===== config.mk =====
export PLATFORM = ihp-sg13g2
export DESIGN_NAME = genius_fpga_player
export DESIGN_NICKNAME = d
export VERILOG_FILES = /design/src/rtl/genius_pkg.sv /design/src/rtl/genius_lfsr.sv /design/src/rtl/genius_fpga_player.sv
export SDC_FILE = /design/constraint.sdc
export NUM_CORES = 1
export LEC_CHECK = 0
export ABC_CLOCK_PERIOD_IN_PS = 2450
export BUFFER_PORTS_ARGS = -buffer_cell sg13g2_buf_2
export CAP_MARGIN = 20
export CORE_MARGIN = 30
export CORE_UTILIZATION = 40
export CTS_BUF_LIST = sg13g2_buf_16
export CTS_CLUSTER_DIAMETER = 120
export DETAILED_ROUTE_END_ITERATION = 10
export GPL_TIMING_DRIVEN = 0
export HOLD_SLACK_MARGIN = 0.02
export PLACE_DENSITY_LB_ADDON = 0.05
export RECOVER_POWER = 100
export SLEW_MARGIN = 10
export SYNTH_ARGS = -nofsm -noshare
export SYNTH_HDL_FRONTEND = slang
export SYNTH_SLANG_ARGS = --single-unit

===== constraint.sdc =====
create_clock -name CLOCK -period 2.45 [get_ports CLOCK]
set_input_delay 0.735 -clock CLOCK [delete_from_list [all_inputs] [get_ports CLOCK]]
set_output_delay 0.735 -clock CLOCK [all_outputs]
set_load 0.05 [all_outputs]

===== src/rtl/genius_pkg.sv =====
// rtl/genius_pkg.sv - shared types and helpers for the Genius sequence player
package genius_pkg;

    localparam int SYM_W = 2;
    localparam int LED_W = 4;

    typedef enum logic [2:0] {
        ST_IDLE = 3'd0,
        ST_GEN  = 3'd1,
        ST_ON   = 3'd2,
        ST_OFF  = 3'd3,
        ST_DONE = 3'd4
    } state_t;

    function automatic logic [LED_W-1:0] onehot4(input logic [SYM_W-1:0] sym);
        logic [LED_W-1:0] one;
        one = {{(LED_W-1){1'b0}}, 1'b1};
        return one << sym;
    endfunction

endpackage


===== src/rtl/genius_lfsr.sv =====
// rtl/genius_lfsr.sv - 16-bit Galois LFSR (x^16+x^14+x^13+x^11+1) emitting a colour symbol
module genius_lfsr
    import genius_pkg::*;
#(
    parameter logic [15:0] SEED = 16'hACE1
) (
    input  logic             CLOCK,
    input  logic             reset,
    input  logic             step,
    output logic [SYM_W-1:0] sym
);

    logic [15:0] state;

    // Right-shifting Galois form; a non-zero seed can never reach the all-zero lock-up state.
    always_ff @(posedge CLOCK) begin
        if (reset) begin
            state <= SEED;
        end else if (step) begin
            state <= {1'b0, state[15:1]} ^ (state[0] ? 16'hB400 : 16'h0000);
        end
    end

    assign sym = state[SYM_W-1:0];

endmodule


===== src/rtl/genius_fpga_player.sv =====
// rtl/genius_fpga_player.sv - Genius sequence generator, LED playback and round tracking
module genius_fpga_player
    import genius_pkg::*;
#(
    parameter int MAX_ROUNDS = 16,
    parameter int ON_TICKS   = 25_000_000,
    parameter int OFF_TICKS  = 12_500_000,
    localparam int IDX_W     = $clog2(MAX_ROUNDS),
    localparam int ROUND_W   = $clog2(MAX_ROUNDS + 1),
    localparam int TICK_W    = $clog2(((ON_TICKS > OFF_TICKS) ? ON_TICKS : OFF_TICKS) + 1)
) (
    input  logic               CLOCK,
    input  logic               reset,
    input  logic               R1,
    input  logic               R2,
    input  logic               E1,
    input  logic               E3,
    input  logic [IDX_W-1:0]   rd_addr,
    output logic [SYM_W-1:0]   rd_sym,
    output logic [LED_W-1:0]   led,
    output logic               end_FPGA,
    output logic               win,
    output logic               busy,
    output logic [ROUND_W-1:0] round
);

    localparam logic [TICK_W-1:0]  ON_LAST   = TICK_W'(ON_TICKS - 1);
    localparam logic [TICK_W-1:0]  OFF_LAST  = TICK_W'(OFF_TICKS - 1);
    localparam logic [IDX_W-1:0]   PTR_LAST  = IDX_W'(MAX_ROUNDS - 1);
    localparam logic [ROUND_W-1:0] ROUND_MAX = ROUND_W'(MAX_ROUNDS);
    localparam logic [ROUND_W-1:0] ROUND_ONE = ROUND_W'(1);

    state_t             state, state_d;
    logic [IDX_W-1:0]   idx, idx_d;
    logic [IDX_W-1:0]   wr_ptr, wr_ptr_d;
    logic [TICK_W-1:0]  tick, tick_d;
    logic [LED_W-1:0]   led_d;
    logic               end_d;
    logic               e1_q;
    logic               e1_fall;
    logic               lfsr_step;
    logic [SYM_W-1:0]   lfsr_sym;
    logic [SYM_W-1:0]   seq [MAX_ROUNDS];

    assign e1_fall   = e1_q & ~E1;
    assign lfsr_step = E1 | (state == ST_GEN);
    assign busy      = (state == ST_GEN);
    assign win       = (round == ROUND_MAX);

    genius_lfsr u_lfsr (
        .CLOCK (CLOCK),
        .reset (reset),
        .step  (lfsr_step),
        .sym   (lfsr_sym)
    );

    always_ff @(posedge CLOCK) begin
        if (reset) begin
            state    <= ST_IDLE;
            idx      <= '0;
            wr_ptr   <= '0;
            tick     <= '0;
            e1_q     <= 1'b0;
            led      <= '0;
            end_FPGA <= 1'b0;
            rd_sym   <= '0;
            round    <= ROUND_ONE;
        end else begin
            state    <= state_d;
            idx      <= idx_d;
            wr_ptr   <= wr_ptr_d;
            tick     <= tick_d;
            e1_q     <= E1;
            led      <= led_d;
            end_FPGA <= end_d;
            rd_sym   <= seq[rd_addr];
            if (R1) begin
                round <= ROUND_ONE;
            end else if (R2 && (round != ROUND_MAX)) begin
                round <= round + 1'b1;
            end
        end
    end

    // Sequence memory is deliberately left unreset.
    always_ff @(posedge CLOCK) begin
        if (!reset && !R1 && (state == ST_GEN)) begin
            seq[wr_ptr] <= lfsr_sym;
        end
    end

    always_comb begin
        state_d  = state;
        idx_d    = idx;
        wr_ptr_d = wr_ptr;
        tick_d   = tick;
        case (state)
            ST_IDLE: begin
                if (e1_fall) begin
                    state_d  = ST_GEN;
                    wr_ptr_d = '0;
                end else if (E3) begin
                    state_d = ST_ON;
                    idx_d   = '0;
                    tick_d  = '0;
                end
            end
            ST_GEN: begin
                wr_ptr_d = wr_ptr + 1'b1;
                if (wr_ptr == PTR_LAST) begin
                    state_d = ST_IDLE;
                end
            end
            ST_ON: begin
                if (!E3) begin
                    state_d = ST_IDLE;
                end else if (tick == ON_LAST) begin
                    state_d = ST_OFF;
                    tick_d  = '0;
                end else begin
                    tick_d = tick + 1'b1;
                end
            end
            ST_OFF: begin
                if (!E3) begin
                    state_d = ST_IDLE;
                end else if (tick == OFF_LAST) begin
                    tick_d = '0;
                    if ((ROUND_W'(idx) + 1'b1) == round) begin
                        state_d = ST_DONE;
                    end else begin
                        idx_d   = idx + 1'b1;
                        state_d = ST_ON;
                    end
                end else begin
                    tick_d = tick + 1'b1;
                end
            end
            ST_DONE: begin
                if (!E3) begin
                    state_d = ST_IDLE;
                end
            end
            default: state_d = ST_IDLE;
        endcase
        if (R1) begin
            state_d = ST_IDLE;
            idx_d   = '0;
        end
    end

    // Outputs are decoded from the next state so they land in registers on the same edge.
    always_comb begin
        led_d = '0;
        end_d = 1'b0;
        case (state_d)
            ST_ON:   led_d = onehot4(seq[idx_d]);
            ST_DONE: end_d = 1'b1;
            default: ;
        endcase
    end

endmodule


==> results of run 1 <==
-- worst max path at each step --
stage	from	to	slack [ps]	cells after the start
2_1_floorplan	E3	led[0]	230	13
3_3_place_gp	E3	led[0]	-100	14
3_5_place_dp	E3	led[0]	-460	16
4_1_cts	E3	led[0]	8	16
5_1_grt	E3	led[0]	-5	16
6_report	E3	led[0]	90	16
-- power by group --
group,total [uW],switching [uW],internal (uW)
sequential,2150,11.8,2140
combinational,203,120,83.6
clock,1480,480,1000
-- state kept, by name, indices dropped and copies added, names as in the netlist --
register / flops
u_lfsr.state: 16
seq: 32
round: 5
led: 4
rd_sym: 2
e1_q: 1
idx: 4
end_FPGA: 1
wr_ptr: 4
state: 2
tick: 25
-- per-stage QoR --
step,instances,cell area (um^2)
2_1_floorplan,749,11400
3_3_place_gp,768,11600
3_5_place_dp,795,11800
4_1_cts,812,12600
5_1_grt,814,12700
6_report,814,12700
-- cell usage after synthesis, types with 9 or more instances --
cell / number / area [um^2]
dfrbpq_1: 96 / 4700
nor2_1: 72 / 523
nand2_1: 60 / 435
mux2_1: 45 / 816
o21ai_1: 31 / 281
a21oi_1: 30 / 272
nand3_1: 30 / 272
inv_1: 29 / 158
buf_1: 24 / 174
nor2b_1: 22 / 200
or2_1: 19 / 172
xnor2_1: 19 / 276
and2_1: 18 / 163
nand2b_1: 18 / 163
nand4_1: 17 / 185
mux4_1: 11 / 419
a21o_1: 10 / 127
buf_4: 10 / 145
nor3_1: 10 / 90.7
a22oi_1: 9 / 97.6
nand3b_1: 9 / 114
xor2_1: 9 / 131
-- repair_timing --
action | in CTS | in global routing
setup buffers | 0 | 2
pin swaps | 1 | 7
resized for setup | 6 | 10
setup endpoints to repair | 4 | 4
-- final cells by class --
type                       instances  share of cell area
timing repair buffer              48              0.0319
multi-input combinational        478               0.421
inverter                          29              0.0125
clock buffer                      17              0.0609
sequential                        96               0.371
buffer                            50              0.0468
tie                               96              0.0550
-- logic make-up (layout without fill, tap and decap cells) --
group / Yosys count / count (layout)
simple gates: 306 / 306
buf+inv: 79 / 144
flops: 96 / 96
compound gates: 84 / 84
xor+xnor: 28 / 28
other cells: 1 / 96
mux: 60 / 60
-- per-layer routing --
layer   global-route usage  vias up  share of wire
Metal4             0.00239        2          0.022
Metal2               0.146     2172           0.56
Metal3              0.0875       67           0.42
Metal5                   0        -        0.00028
Metal1                   -     2552              -
-- worst max-delay path, stage by stage --
cell and delay [ps]:
buf_2 80, nand3b_1 80, buf_2 100, nor3_2 90, nand4_1 150, a21oi_1 110, buf_4 120, buf_8 90
buf_4 100, buf_4 110, mux2_1 110, nand4_1 120, mux2_2 170, a22oi_1 100, nand3_1 130, nor2b_1 70
==> metrics.md, run 1 <==
| Metric | Value |
|---|---|
| Number of well-tap cells placed | `0` |
| Setup_tns | `0 ps` |
| # diodes | `0` |
| Clk buf depth | `2` |
| Final wirelength | `21200 um` |
| Most used DFF post-synth | `dfrbpq_1` |
| Synth warnings | `1` |
| Post-route setup slack | `86.3 ps` |
| Leading cell types in the layout, fill and taps excluded | `96 x dfrbpq_1, 96 x tiehi, 72 x nor2_1` |
| Worst slew pin tran | `426 ps` |
| Setup slack after placement | `-464 ps` |
| Number of synthesized register bits | `96` |
| Area of combinational cells with multiple inputs | `0.00534 mm^2` |
| Min-Delay Startpoint | `u_lfsr.state[2]` |
| Netlist area before placement | `0.0108 mm^2` |
| Total of hold buffers inserted after clock tree synthesis | `0` |
| Pin count of the biggest net entering global routing | `17` |
| Weighted congestion at the end of routability-driven global placement | `0.486` |
| Run status | `finished with violations` |
| Rel. slew slack | `0.830` |
| Finish-stage setup viols | `0` |
| Total die area | `0.0502 mm^2` |
| Endpoint with the worst hold slack | `u_lfsr.state[2]` |
| Clk pin slew, worst setup/hold paths | `20 ps` |
| Terminus of the critical flop-to-flop path | `led[0]` |
| Main combinational cell family by area after synthesis | `simple AND/OR/NAND/NOR gates` |
| Utilization after layout | `0.476` |
| Total number of vias | `4793` |
| Worst endpoint required time | `2540 ps` |
| Sum of overflow across all layers after global routing | `0` |
| Routed via count divided by cell count | `5.89` |
| Maximum Capacitance Violations | `0` |
| Clock latency on the worst-skew pair | `220 ps` |
| Post-synthesis share of cell area spent on and, or, nand and nor gates | `0.256` |
| Tot GR Track Use | `0.0574` |
| Initial core utilization | `0.404` |
| Startpoint types | `primary input` |
| Detailed Place HPWL | `16700 um` |
| Level count of the clock H-tree | `4` |
| Wire length per cell | `26.0 um` |
| Port bufs | `19` |
| Crit Path Max Fanout | `8` |
| Metal3 layer wire length in the routed design | `8910 um` |
| Y dimension of the die | `224 um` |
| Setup slack of the worst register-to-register path | `250 ps` |
| Number of detailed-routing iterations run before antenna repair | `4` |
| Final-stage net count | `826` |
| Maximum vdd drop | `0.00358 V` |
| Leakage Power | `0.928 uW` |
| Vias in the first global route | `4963` |
| Total clock buffers created by CTS | `17` |
| Synthesized-area fraction occupied by ao, oa, aoi and oai cells | `0.0777` |
| Reg2Reg Depth | `16` |
| Final worst-path cycle share | `0.965` |
| First-pass GRT wire length | `33200 um` |
| Final Total Pwr | `3840 uW` |
| Total area of sequential cells | `0.00470 mm^2` |
| Pins over their fanout limit | `1` |
| # IOs | `24` |
| Violation count after the first detailed-route iteration | `289` |
| Wire length on Metal2 | `11800 um` |
| Netlist cell types | `40` |
| Mean cell area of the mapped netlist | `16.5 um^2` |
| Metal4 routed WL | `472 um` |
| Root Buffer Master | `buf_16` |
| Crit Reg-Reg Startpoint | `idx[0]` |
| Hold Violations, Final | `0` |
| Critical path endpoint category | `flop` |
| Post-synthesis cell count | `654` |
| Violated checks | `max-fanout violations` |
| Share of cell area taken by muxes after synthesis | `0.122` |
| Die width | `224 um` |
| Number of remaining DRC errors | `0` |
| TritonCTS clock tree | `built` |
| Cell count of the worst hold path | `2` |
| Final worst hold slack | `292 ps` |
| Number of fillers in the final layout | `1608` |
| Area growth from synthesis to layout | `17.7%` |
| Layout cell share with drive strength beyond 1 | `0.0909` |
| Fin Clk Skew | `4.11 ps` |
| Pwr per Cell Area | `303 mW/mm^2` |
| Antenna violations before repair | `0` |
| Post-route antenna net violation count | `0` |
| Shortest period the worst path allows | `2360 ps` |
| Worst min-delay path category | `reg2reg` |
| XOR/XNOR Fraction of Synth Area | `0.0378` |
| Max Fclk | `0.423 GHz` |
| Final max-slew violation count | `0` |
| Rows | `43` |
| Category of the critical setup timing path | `in2reg` |
| Sequential element share of the synthesized area | `0.437` |
| CP arrival | `2460 ps` |
| Core Footprint | `0.0266 mm^2` |
| Clock sink count | `96` |
(Power assumes the default switching activity.)
==> run 2: changes to the inputs <==
--- a/config.mk
+++ b/config.mk
@@ -20,4 +20,5 @@
 export SLEW_MARGIN = 10
 export SYNTH_ARGS = -nofsm -noshare
 export SYNTH_HDL_FRONTEND = slang
+export SYNTH_HIERARCHICAL = 1
 export SYNTH_SLANG_ARGS = --single-unit
==> run 2 against run 1 <==
The flow still finishes with violations (max-fanout violations). Clock-buffer cell count did not move. Clock skew grew 5.3 ps. First-iteration DRC count is 39% lower. Hold slack improved by 3.1 ps. Setup slack better by 49 ps. Sequential power barely moved. Design area is 1.1% lower. Fmax increased by 2.1%. Clock power is essentially flat. Critical endpoint is now led[1]. Highest routed layer is now Metal4.
==> metrics.md, run 2 <==
| Metric | Value |
|---|---|
| Clk network pwr share | `0.387 (about the same)` |
| Maximum Capacitance Violations | `0 (unchanged)` |
| Net switching component of the power | `592 uW (-3.1%)` |
| Root Buffer Master | `buf_16` |
| Violation count after the first detailed-route iteration | `176 (-39%)` |
| Clock latency on the worst-skew pair | `220 ps (about the same)` |
| Final worst hold slack | `295 ps (+3.15 ps)` |
| Total number of vias | `4585 (-4.3%)` |
| Total of hold buffers inserted after clock tree synthesis | `0 (unchanged)` |
| Level count of the clock H-tree | `4 (unchanged)` |
| Worst setup path endpoint | `led[1]` |
| Final-stage net count | `788 (-4.6%)` |
| Most area-consuming cells after synthesis | `dfrbpq_1 44%, mux2_1 6.8%, mux4_1 6.4%` |
| Hold Violations, Final | `0 (unchanged)` |
| Post-synth top cells | `96 x dfrbpq_1, 70 x nor2_1, 53 x nand2_1, 40 x mux2_1, 31 x nand2b_1` |
| Design Area, Final | `0.0125 mm^2 (-1.1%)` |
| Post-synthesis cell count | `619 (-5.4%)` |
| Netlist cell types | `41 (+2.5%)` |
| Leakage Power | `0.934 uW (+0.63%)` |
| Total die area | `0.0501 mm^2 (-0.13%)` |
| Final Total Pwr | `3810 uW (-0.70%)` |
| Largest area contributor in the netlist | `dfrbpq_1` |
| Detailed Place HPWL | `15500 um (-6.7%)` |
| Part of the total power dissipated in combinational logic | `0.048 (-0.005)` |
| Crit Path Max Fanout | `8 (unchanged)` |
| Maximum vdd drop | `0.00383 V (+7.0%)` |
| Worst slew pin tran | `421 ps (-4.45 ps)` |
| Flip-flop count of the largest register, all copies and words added | `32 (unchanged)` |
| Synth warnings | `4 (+3)` |
| Crit Reg-Reg Startpoint | `idx[1]` |
| Number of remaining DRC errors | `0 (unchanged)` |
| Most used DFF post-synth | `dfrbpq_1` |
| Sequential power share | `0.565 (+0.004)` |
| Worst min-delay path category | `reg2reg` |
| Setup slack of the worst register-to-register path | `140 ps (-110 ps)` |
| Sequential element share of the synthesized area | `0.438 (+0.000822)` |
| Run status | `finished with violations` |
| Fin Clk Skew | `9.38 ps (+5.27 ps)` |
| Layout cell share with drive strength beyond 1 | `0.0773 (-0.0136)` |
| Clock sink count | `96 (unchanged)` |
| Core Footprint | `0.0265 mm^2 (-0.29%)` |
| First element of the critical path | `E3` |
| Post-route setup slack | `135 ps (+48.5 ps)` |
| Routed via count divided by cell count | `5.91 (+0.34%)` |
| Violated checks | `max-fanout violations` |
| Share of total power consumed by net switching | `0.155 (-0.00386)` |
| Rel. slew slack | `0.832 (+0.00178)` |
| Tot GR Track Use | `0.0531 (-0.00437)` |
| Terminus of the critical flop-to-flop path | `led[1]` |
| TritonCTS clock tree | `built` |
| Pins over their fanout limit | `1 (unchanged)` |
| Setup repair after global routing missed its margin | `no` |
| Clk buf depth | `2 (unchanged)` |
| Number of detailed-routing iterations run before antenna repair | `4 (unchanged)` |
| Pwr per Cell Area | `304 mW/mm^2 (+0.42%)` |
| Initial core utilization | `0.405 (+0.000437)` |
| # diodes | `0 (unchanged)` |
| Vias in the first global route | `4862 (-2.0%)` |
| Startpoint types | `primary input` |
| Number of fillers in the final layout | `1583 (-1.6%)` |
| Max Fclk | `0.432 GHz (+2.1%)` |
| Mean cell area of the mapped netlist | `17.3 um^2 (+5.5%)` |
| Clk pin slew, worst setup/hold paths | `20 ps (about the same)` |
| Setup slack after placement | `-283 ps (+181 ps)` |
| Area growth from synthesis to layout | `16.6%` |
| Y dimension of the die | `224 um (about the same)` |
| Final wirelength | `19800 um (-6.5%)` |
| Number of well-tap cells placed | `0 (unchanged)` |
| Largest registers | `seq x32, tick x25, u_lfsr/state x16` |
| Category of the critical setup timing path | `in2reg` |
| Placement-stage cell area | `0.0117 mm^2 (-0.78%)` |
| Number of synthesized register bits | `96 (unchanged)` |
| Pin count of the biggest net entering global routing | `17 (unchanged)` |
| Shortest period the worst path allows | `2320 ps (-48.5 ps)` |
| Register with the highest flop count | `seq` |
| Antenna violations before repair | `0 (unchanged)` |
| Total clock buffers created by CTS | `17 (unchanged)` |
| Area fraction of the dominant cell type after synthesis | `0.438 (+0.000822)` |
| CP arrival | `2410 ps (-50 ps)` |
| # IOs | `24 (unchanged)` |
| Die width | `224 um (about the same)` |
| First-pass GRT wire length | `31200 um (-6.0%)` |
| Sum of overflow across all layers after global routing | `0 (unchanged)` |
| Worst endpoint required time | `2550 ps (about the same)` |
| Cell-internal power | `3220 uW (-0.24%)` |
| Port bufs | `19 (unchanged)` |
| Rows | `43 (unchanged)` |
| Utilization after layout | `0.472 (-0.00394)` |
| Post-route antenna net violation count | `0 (unchanged)` |
| Finish-stage setup viols | `0 (unchanged)` |
| Critical path endpoint category | `flop` |
| Netlist area before placement | `0.0107 mm^2 (-0.19%)` |
| Leading cell types in the layout, fill and taps excluded | `96 x dfrbpq_1, 96 x tiehi, 70 x nor2_1` |
| Final worst-path cycle share | `0.945 (-0.0198)` |
| Weighted congestion at the end of routability-driven global placement | `0.488 (+0.58%)` |
| Library cell with the highest instance count after synthesis | `dfrbpq_1` |
| Reg2Reg Depth | `14 (-2)` |
| Final max-slew violation count | `0 (unchanged)` |
| Wire length per cell | `25.5 um (-1.9%)` |
## run 2: cell types whose count changed after synthesis, sizes merged, moves of 7 or more
cell,change
or3,+7
nand2b,+13
or2,-17
nand3b,-7
nor4,+9
nor2b,-8
o21ai,-15
mux4,+7
nand2,-7
## run 2: logic make-up after synthesis
kind of cell | synth area share
mux | 0.137
compound gates | 0.0625
xor+xnor | 0.0487
buf+inv | 0.0743
other cells | 0.00135
simple gates | 0.238
flops | 0.438
## run 2: stage by stage
step                      setup TNS (ps)  cells
after floorplan                        0    713
after global placement                 0    732
after detailed placement           -1140    750
after CTS                              0    771
after global routing                   0    776
final                                  0    776
## run 2: worst min-delay path by stage
stage | from | cells after the start | slack [ps] | end
final | u_lfsr/state[15] | 2 | 300 | u_lfsr/state[14]
after floorplan | u_lfsr/state[15] | 2 | 270 | u_lfsr/state[14]
after detailed placement | u_lfsr/state[5] | 2 | 290 | u_lfsr/state[4]
after global placement | u_lfsr/state[15] | 2 | 280 | u_lfsr/state[14]
after CTS | u_lfsr/state[5] | 2 | 300 | u_lfsr/state[4]
after global routing | u_lfsr/state[5] | 2 | 320 | u_lfsr/state[4]
## run 2: critical path, stage by stage
cell and delay, ps:
buf_2 80, and4_1 150, nand4_1 200, a21oi_2 120
mux2_1 190, buf_8 90, buf_2 150, or4_1 240
and3_1 100, a22oi_1 80, buf_2 120, and4_1 140
## run 2: final cells by class
type	count	area (um^2)	area share
buffer	48	597	0.0477
multi-input combinational	446	5230	0.418
inverter	27	161	0.0129
tie	96	697	0.0556
sequential	96	4700	0.376
clock buffer	17	771	0.0616
timing repair buffer	46	361	0.0288
## run 2: power groups by stage
stage,Clock (uW),Sequential (uW),Combinational (uW)
after CTS,1510,2150,188
after global routing,1560,2150,204
after detailed placement,0,2170,188
after floorplan,0,2170,138
after global placement,0,2170,180
final,1470,2150,184
## run 2: routing by layer
metal	track usage	part of all wire	up-vias	routed length [um]
Metal1	-	-	2452	-
Metal2	0.125	0.52	2061	10300
Metal3	0.0908	0.46	72	9210
Metal4	0	0.018	0	347
Metal5	0	0	-	0
## run 2: repair_timing
action	in CTS	in global routing
setup buffers	4	5
hold endpoints to repair	0	0
setup endpoints to repair	4	4
gates resized for setup	3	5
pin swaps	3	6
==> run 3: changes to the inputs <==
--- a/config.mk
+++ b/config.mk
@@ -5,7 +5,7 @@
 export SDC_FILE = /design/constraint.sdc
 export NUM_CORES = 1
 export LEC_CHECK = 0
-export ABC_CLOCK_PERIOD_IN_PS = 2450
+export ABC_CLOCK_PERIOD_IN_PS = 2500
 export BUFFER_PORTS_ARGS = -buffer_cell sg13g2_buf_2
 export CAP_MARGIN = 20
 export CORE_MARGIN = 30
==> constraint.sdc (replaced) <==
create_clock -name CLOCK -period 2.5 [get_ports CLOCK]
set_input_delay 0.75 -clock CLOCK [delete_from_list [all_inputs] [get_ports CLOCK]]
set_output_delay 0.75 -clock CLOCK [all_outputs]
set_load 0.05 [all_outputs]
==> run 3 against run 2 <==
The run still ends with max-fanout violations unresolved. Non-clock buffer count shrank 1. Design area shrank 0.15%. Routed wire length shrank 0.24%. Setup slack gained 30 ps. Clock skew is essentially flat. Largest cell class unchanged. Hold slack is the same. Sequential power shrank 2%. First-iteration DRC count grew 15%. Global-route usage is essentially flat. Die area is the same. Sequential share of layout area grew 0.055 points. Sequential cell count is the same.
==> metrics.md, run 3 (synthesis gave the netlist of run 2 again) <==
| Metric | Value |
|---|---|
| Run status | `finished with violations` |
| Violated checks | `max-fanout violations` |
| Total number of vias | `4571 (-0.31%)` |
| Antenna violations before repair | `0 (unchanged)` |
| Crit Reg-Reg Startpoint | `idx[1]` |
| Final-stage net count | `787 (-0.13%)` |
| Area growth from synthesis to layout | `16.4%` |
| Setup repair after global routing missed its margin | `no` |
| Weighted congestion at the end of routability-driven global placement | `0.488 (unchanged)` |
| Routed via count divided by cell count | `5.90 (-0.18%)` |
| Final Instance Count excl. Fillers | `775 (-0.13%)` |
| Post-route setup slack | `165 ps (+30.3 ps)` |
| First-pass GRT wire length | `31200 um (about the same)` |
| Max Fclk | `0.428 GHz` |
| Final max-slew violation count | `0 (unchanged)` |
| Number of remaining DRC errors | `0 (unchanged)` |
| Maximum cell stage delay along the critical path | `240 ps (about the same)` |
| Crit Path Max Fanout | `8 (unchanged)` |
| Worst slew pin tran | `423 ps (+1.57 ps)` |
| Die width | `224 um (unchanged)` |
| Register with the highest flop count | `seq` |
| Post-route antenna net violation count | `0 (unchanged)` |
| Category of the critical setup timing path | `in2reg` |
| Most frequent CP cell | `buf_2` |
| Setup slack of the worst register-to-register path | `180 ps (+40 ps)` |
| Initial core utilization | `0.405 (unchanged)` |
| Maximum vdd drop | `0.00375 V (-2.2%)` |
| Leading cell types in the layout, fill and taps excluded | `96 x dfrbpq_1, 96 x tiehi, 70 x nor2_1` |
| Total die area | `0.0501 mm^2 (unchanged)` |
| Sum of overflow across all layers after global routing | `0 (unchanged)` |
| Flip-flop count of the largest register, all copies and words added | `32 (unchanged)` |
| Pwr per Cell Area | `299 mW/mm^2 (-1.9%)` |
| # placed instances | `750 (unchanged)` |
| Tot GR Track Use | `0.0531 (about the same)` |
| CP max-delay cell | `or4_1` |
| Layout cell share with drive strength beyond 1 | `0.0748 (-0.00248)` |
| Final wirelength | `19800 um (-0.24%)` |
| Worst min-delay path category | `reg2reg` |
| Cell count of the worst hold path | `2 (unchanged)` |
| Leakage Power | `0.935 uW (about the same)` |
| Core Footprint | `0.0265 mm^2 (unchanged)` |
| Y dimension of the die | `224 um (unchanged)` |
| Clock sink count | `96 (unchanged)` |
| Reg2Reg Depth | `14 (unchanged)` |
| Clock latency on the worst-skew pair | `220 ps (about the same)` |
| Min-Delay Startpoint | `u_lfsr/state[15]` |
| Finish-stage setup viols | `0 (unchanged)` |
| Rel. slew slack | `0.831 (about the same)` |
| Root Buffer Master | `buf_16` |
| Rows | `43 (unchanged)` |
| # diodes | `0 (unchanged)` |
| Hold Violations, Final | `0 (unchanged)` |
| Setup slack after placement | `-248 ps (+35.0 ps)` |
| Family with the most delay on the worst path | `simple AND/OR/NAND/NOR gates` |
| Level count of the clock H-tree | `4 (unchanged)` |
| Clk pin slew, worst setup/hold paths | `20 ps (about the same)` |
| Critical path endpoint category | `flop` |
| Worst Path Buf+Inv | `4 (unchanged)` |
| Fin Clk Skew | `9.66 ps (+0.276 ps)` |
| Clk buf depth | `2 (unchanged)` |
| Vias in the first global route | `4862 (unchanged)` |
| Number of detailed-routing iterations run before antenna repair | `4 (unchanged)` |
| Pin count of the biggest net entering global routing | `17 (unchanged)` |
| Wire length per cell | `25.5 um (-0.11%)` |
| Critical path cell sequence | `buf_2 -> and4_1 -> nand4_1 -> a21oi_1 -> mux2_1 -> buf_8 -> buf_2 -> or4_1 -> and3_1 -> a22oi_1 -> buf_2 -> and4_1` |
| Terminus of the critical flop-to-flop path | `led[1]` |
| Final worst-path cycle share | `0.934` |
| TritonCTS clock tree | `built` |
| Largest registers | `seq x32, tick x25, u_lfsr/state x16` |
| Endpoint with the worst hold slack | `u_lfsr/state[14]` |
| Total of hold buffers inserted after clock tree synthesis | `0 (unchanged)` |
| Startpoint types | `primary input` |
| Port bufs | `19 (unchanged)` |
| Worst endpoint required time | `2600 ps (+50 ps)` |
| Detailed Place HPWL | `15500 um (unchanged)` |
| Total clock buffers created by CTS | `17 (unchanged)` |
| Pins over their fanout limit | `1 (unchanged)` |
| # IOs | `24 (unchanged)` |
| Shortest period the worst path allows | `2330 ps` |
| Number of well-tap cells placed | `0 (unchanged)` |
| Maximum Capacitance Violations | `0 (unchanged)` |
| CP arrival | `2430 ps (+20 ps)` |
| Violation count after the first detailed-route iteration | `202 (+15%)` |
| Utilization after layout | `0.471 (-0.000684)` |
[run 3: area by class of cell]
cell class                      count  area, um^2
Fill cell                        1585       14000
Buffer                             48         597
Clock buffer                       17         771
Sequential cell                    96        4700
Multi-Input combinational cell    446        5220
Inverter                           27         161
Timing Repair Buffer               45         354
Tie cell                           96         697
[run 3: repair_timing]
item / CTS / global route
pin swaps: 2 / 5
gates cloned: 0 / 0
hold endpoints to repair: 0 / 0
setup endpoints to repair: 4 / 4
setup buffers: 4 / 4
resized for setup: 3 / 3
[run 3: report_power, final]
group	internal [uW]	switching, uW	total, uW
clock	980	462	1440
sequential	2100	12.9	2110
combinational	75.6	104	180
total	3150	579	3730
[run 3: how the worst max path moves through the flow]
stage	start	slack [ps]	end	cells past startpoint
4_1_cts	idx[1]	40	led[1]	16
3_3_place_gp	E1	80	tick[21]	11
5_1_grt	idx[1]	10	led[1]	14
3_5_place_dp	E3	-250	led[1]	10
2_1_floorplan	E3	410	led[0]	9
6_report	E3	170	led[1]	12
[run 3: stage by stage]
stage          setup TNS [ps]  hold WS (ps)  cell area [um^2]  total power (uW)
2_1_floorplan               0           269             11400              2260
3_3_place_gp                0           284             11600              2300
3_5_place_dp             -848           292             11700              2310
4_1_cts                     0           300             12500              3780
5_1_grt                     0           316             12500              3840
6_report                    0           295             12500              3730
[run 3: worst register-to-register path: stages, from the launching register on]
cell,delay [ps]
dfrbpq_1,210
buf_16,90
buf_2,110
and2_1,160
and4_1,180
nand4_1,170
a21oi_1,160
mux2_1,200
buf_8,90
buf_2,150
or4_1,240
and3_1,100
a22oi_1,80
buf_2,120
and4_1,140
[run 3: metal layers]
layer   global-route usage  up-vias  wire length (um)  part of all wire
Metal1                   -     2450                 -                 -
Metal2               0.125     2057             10200              0.52
Metal3              0.0909       64              9210              0.47
Metal4                   0        0               353             0.018
Metal5                   0        -                 0                 0
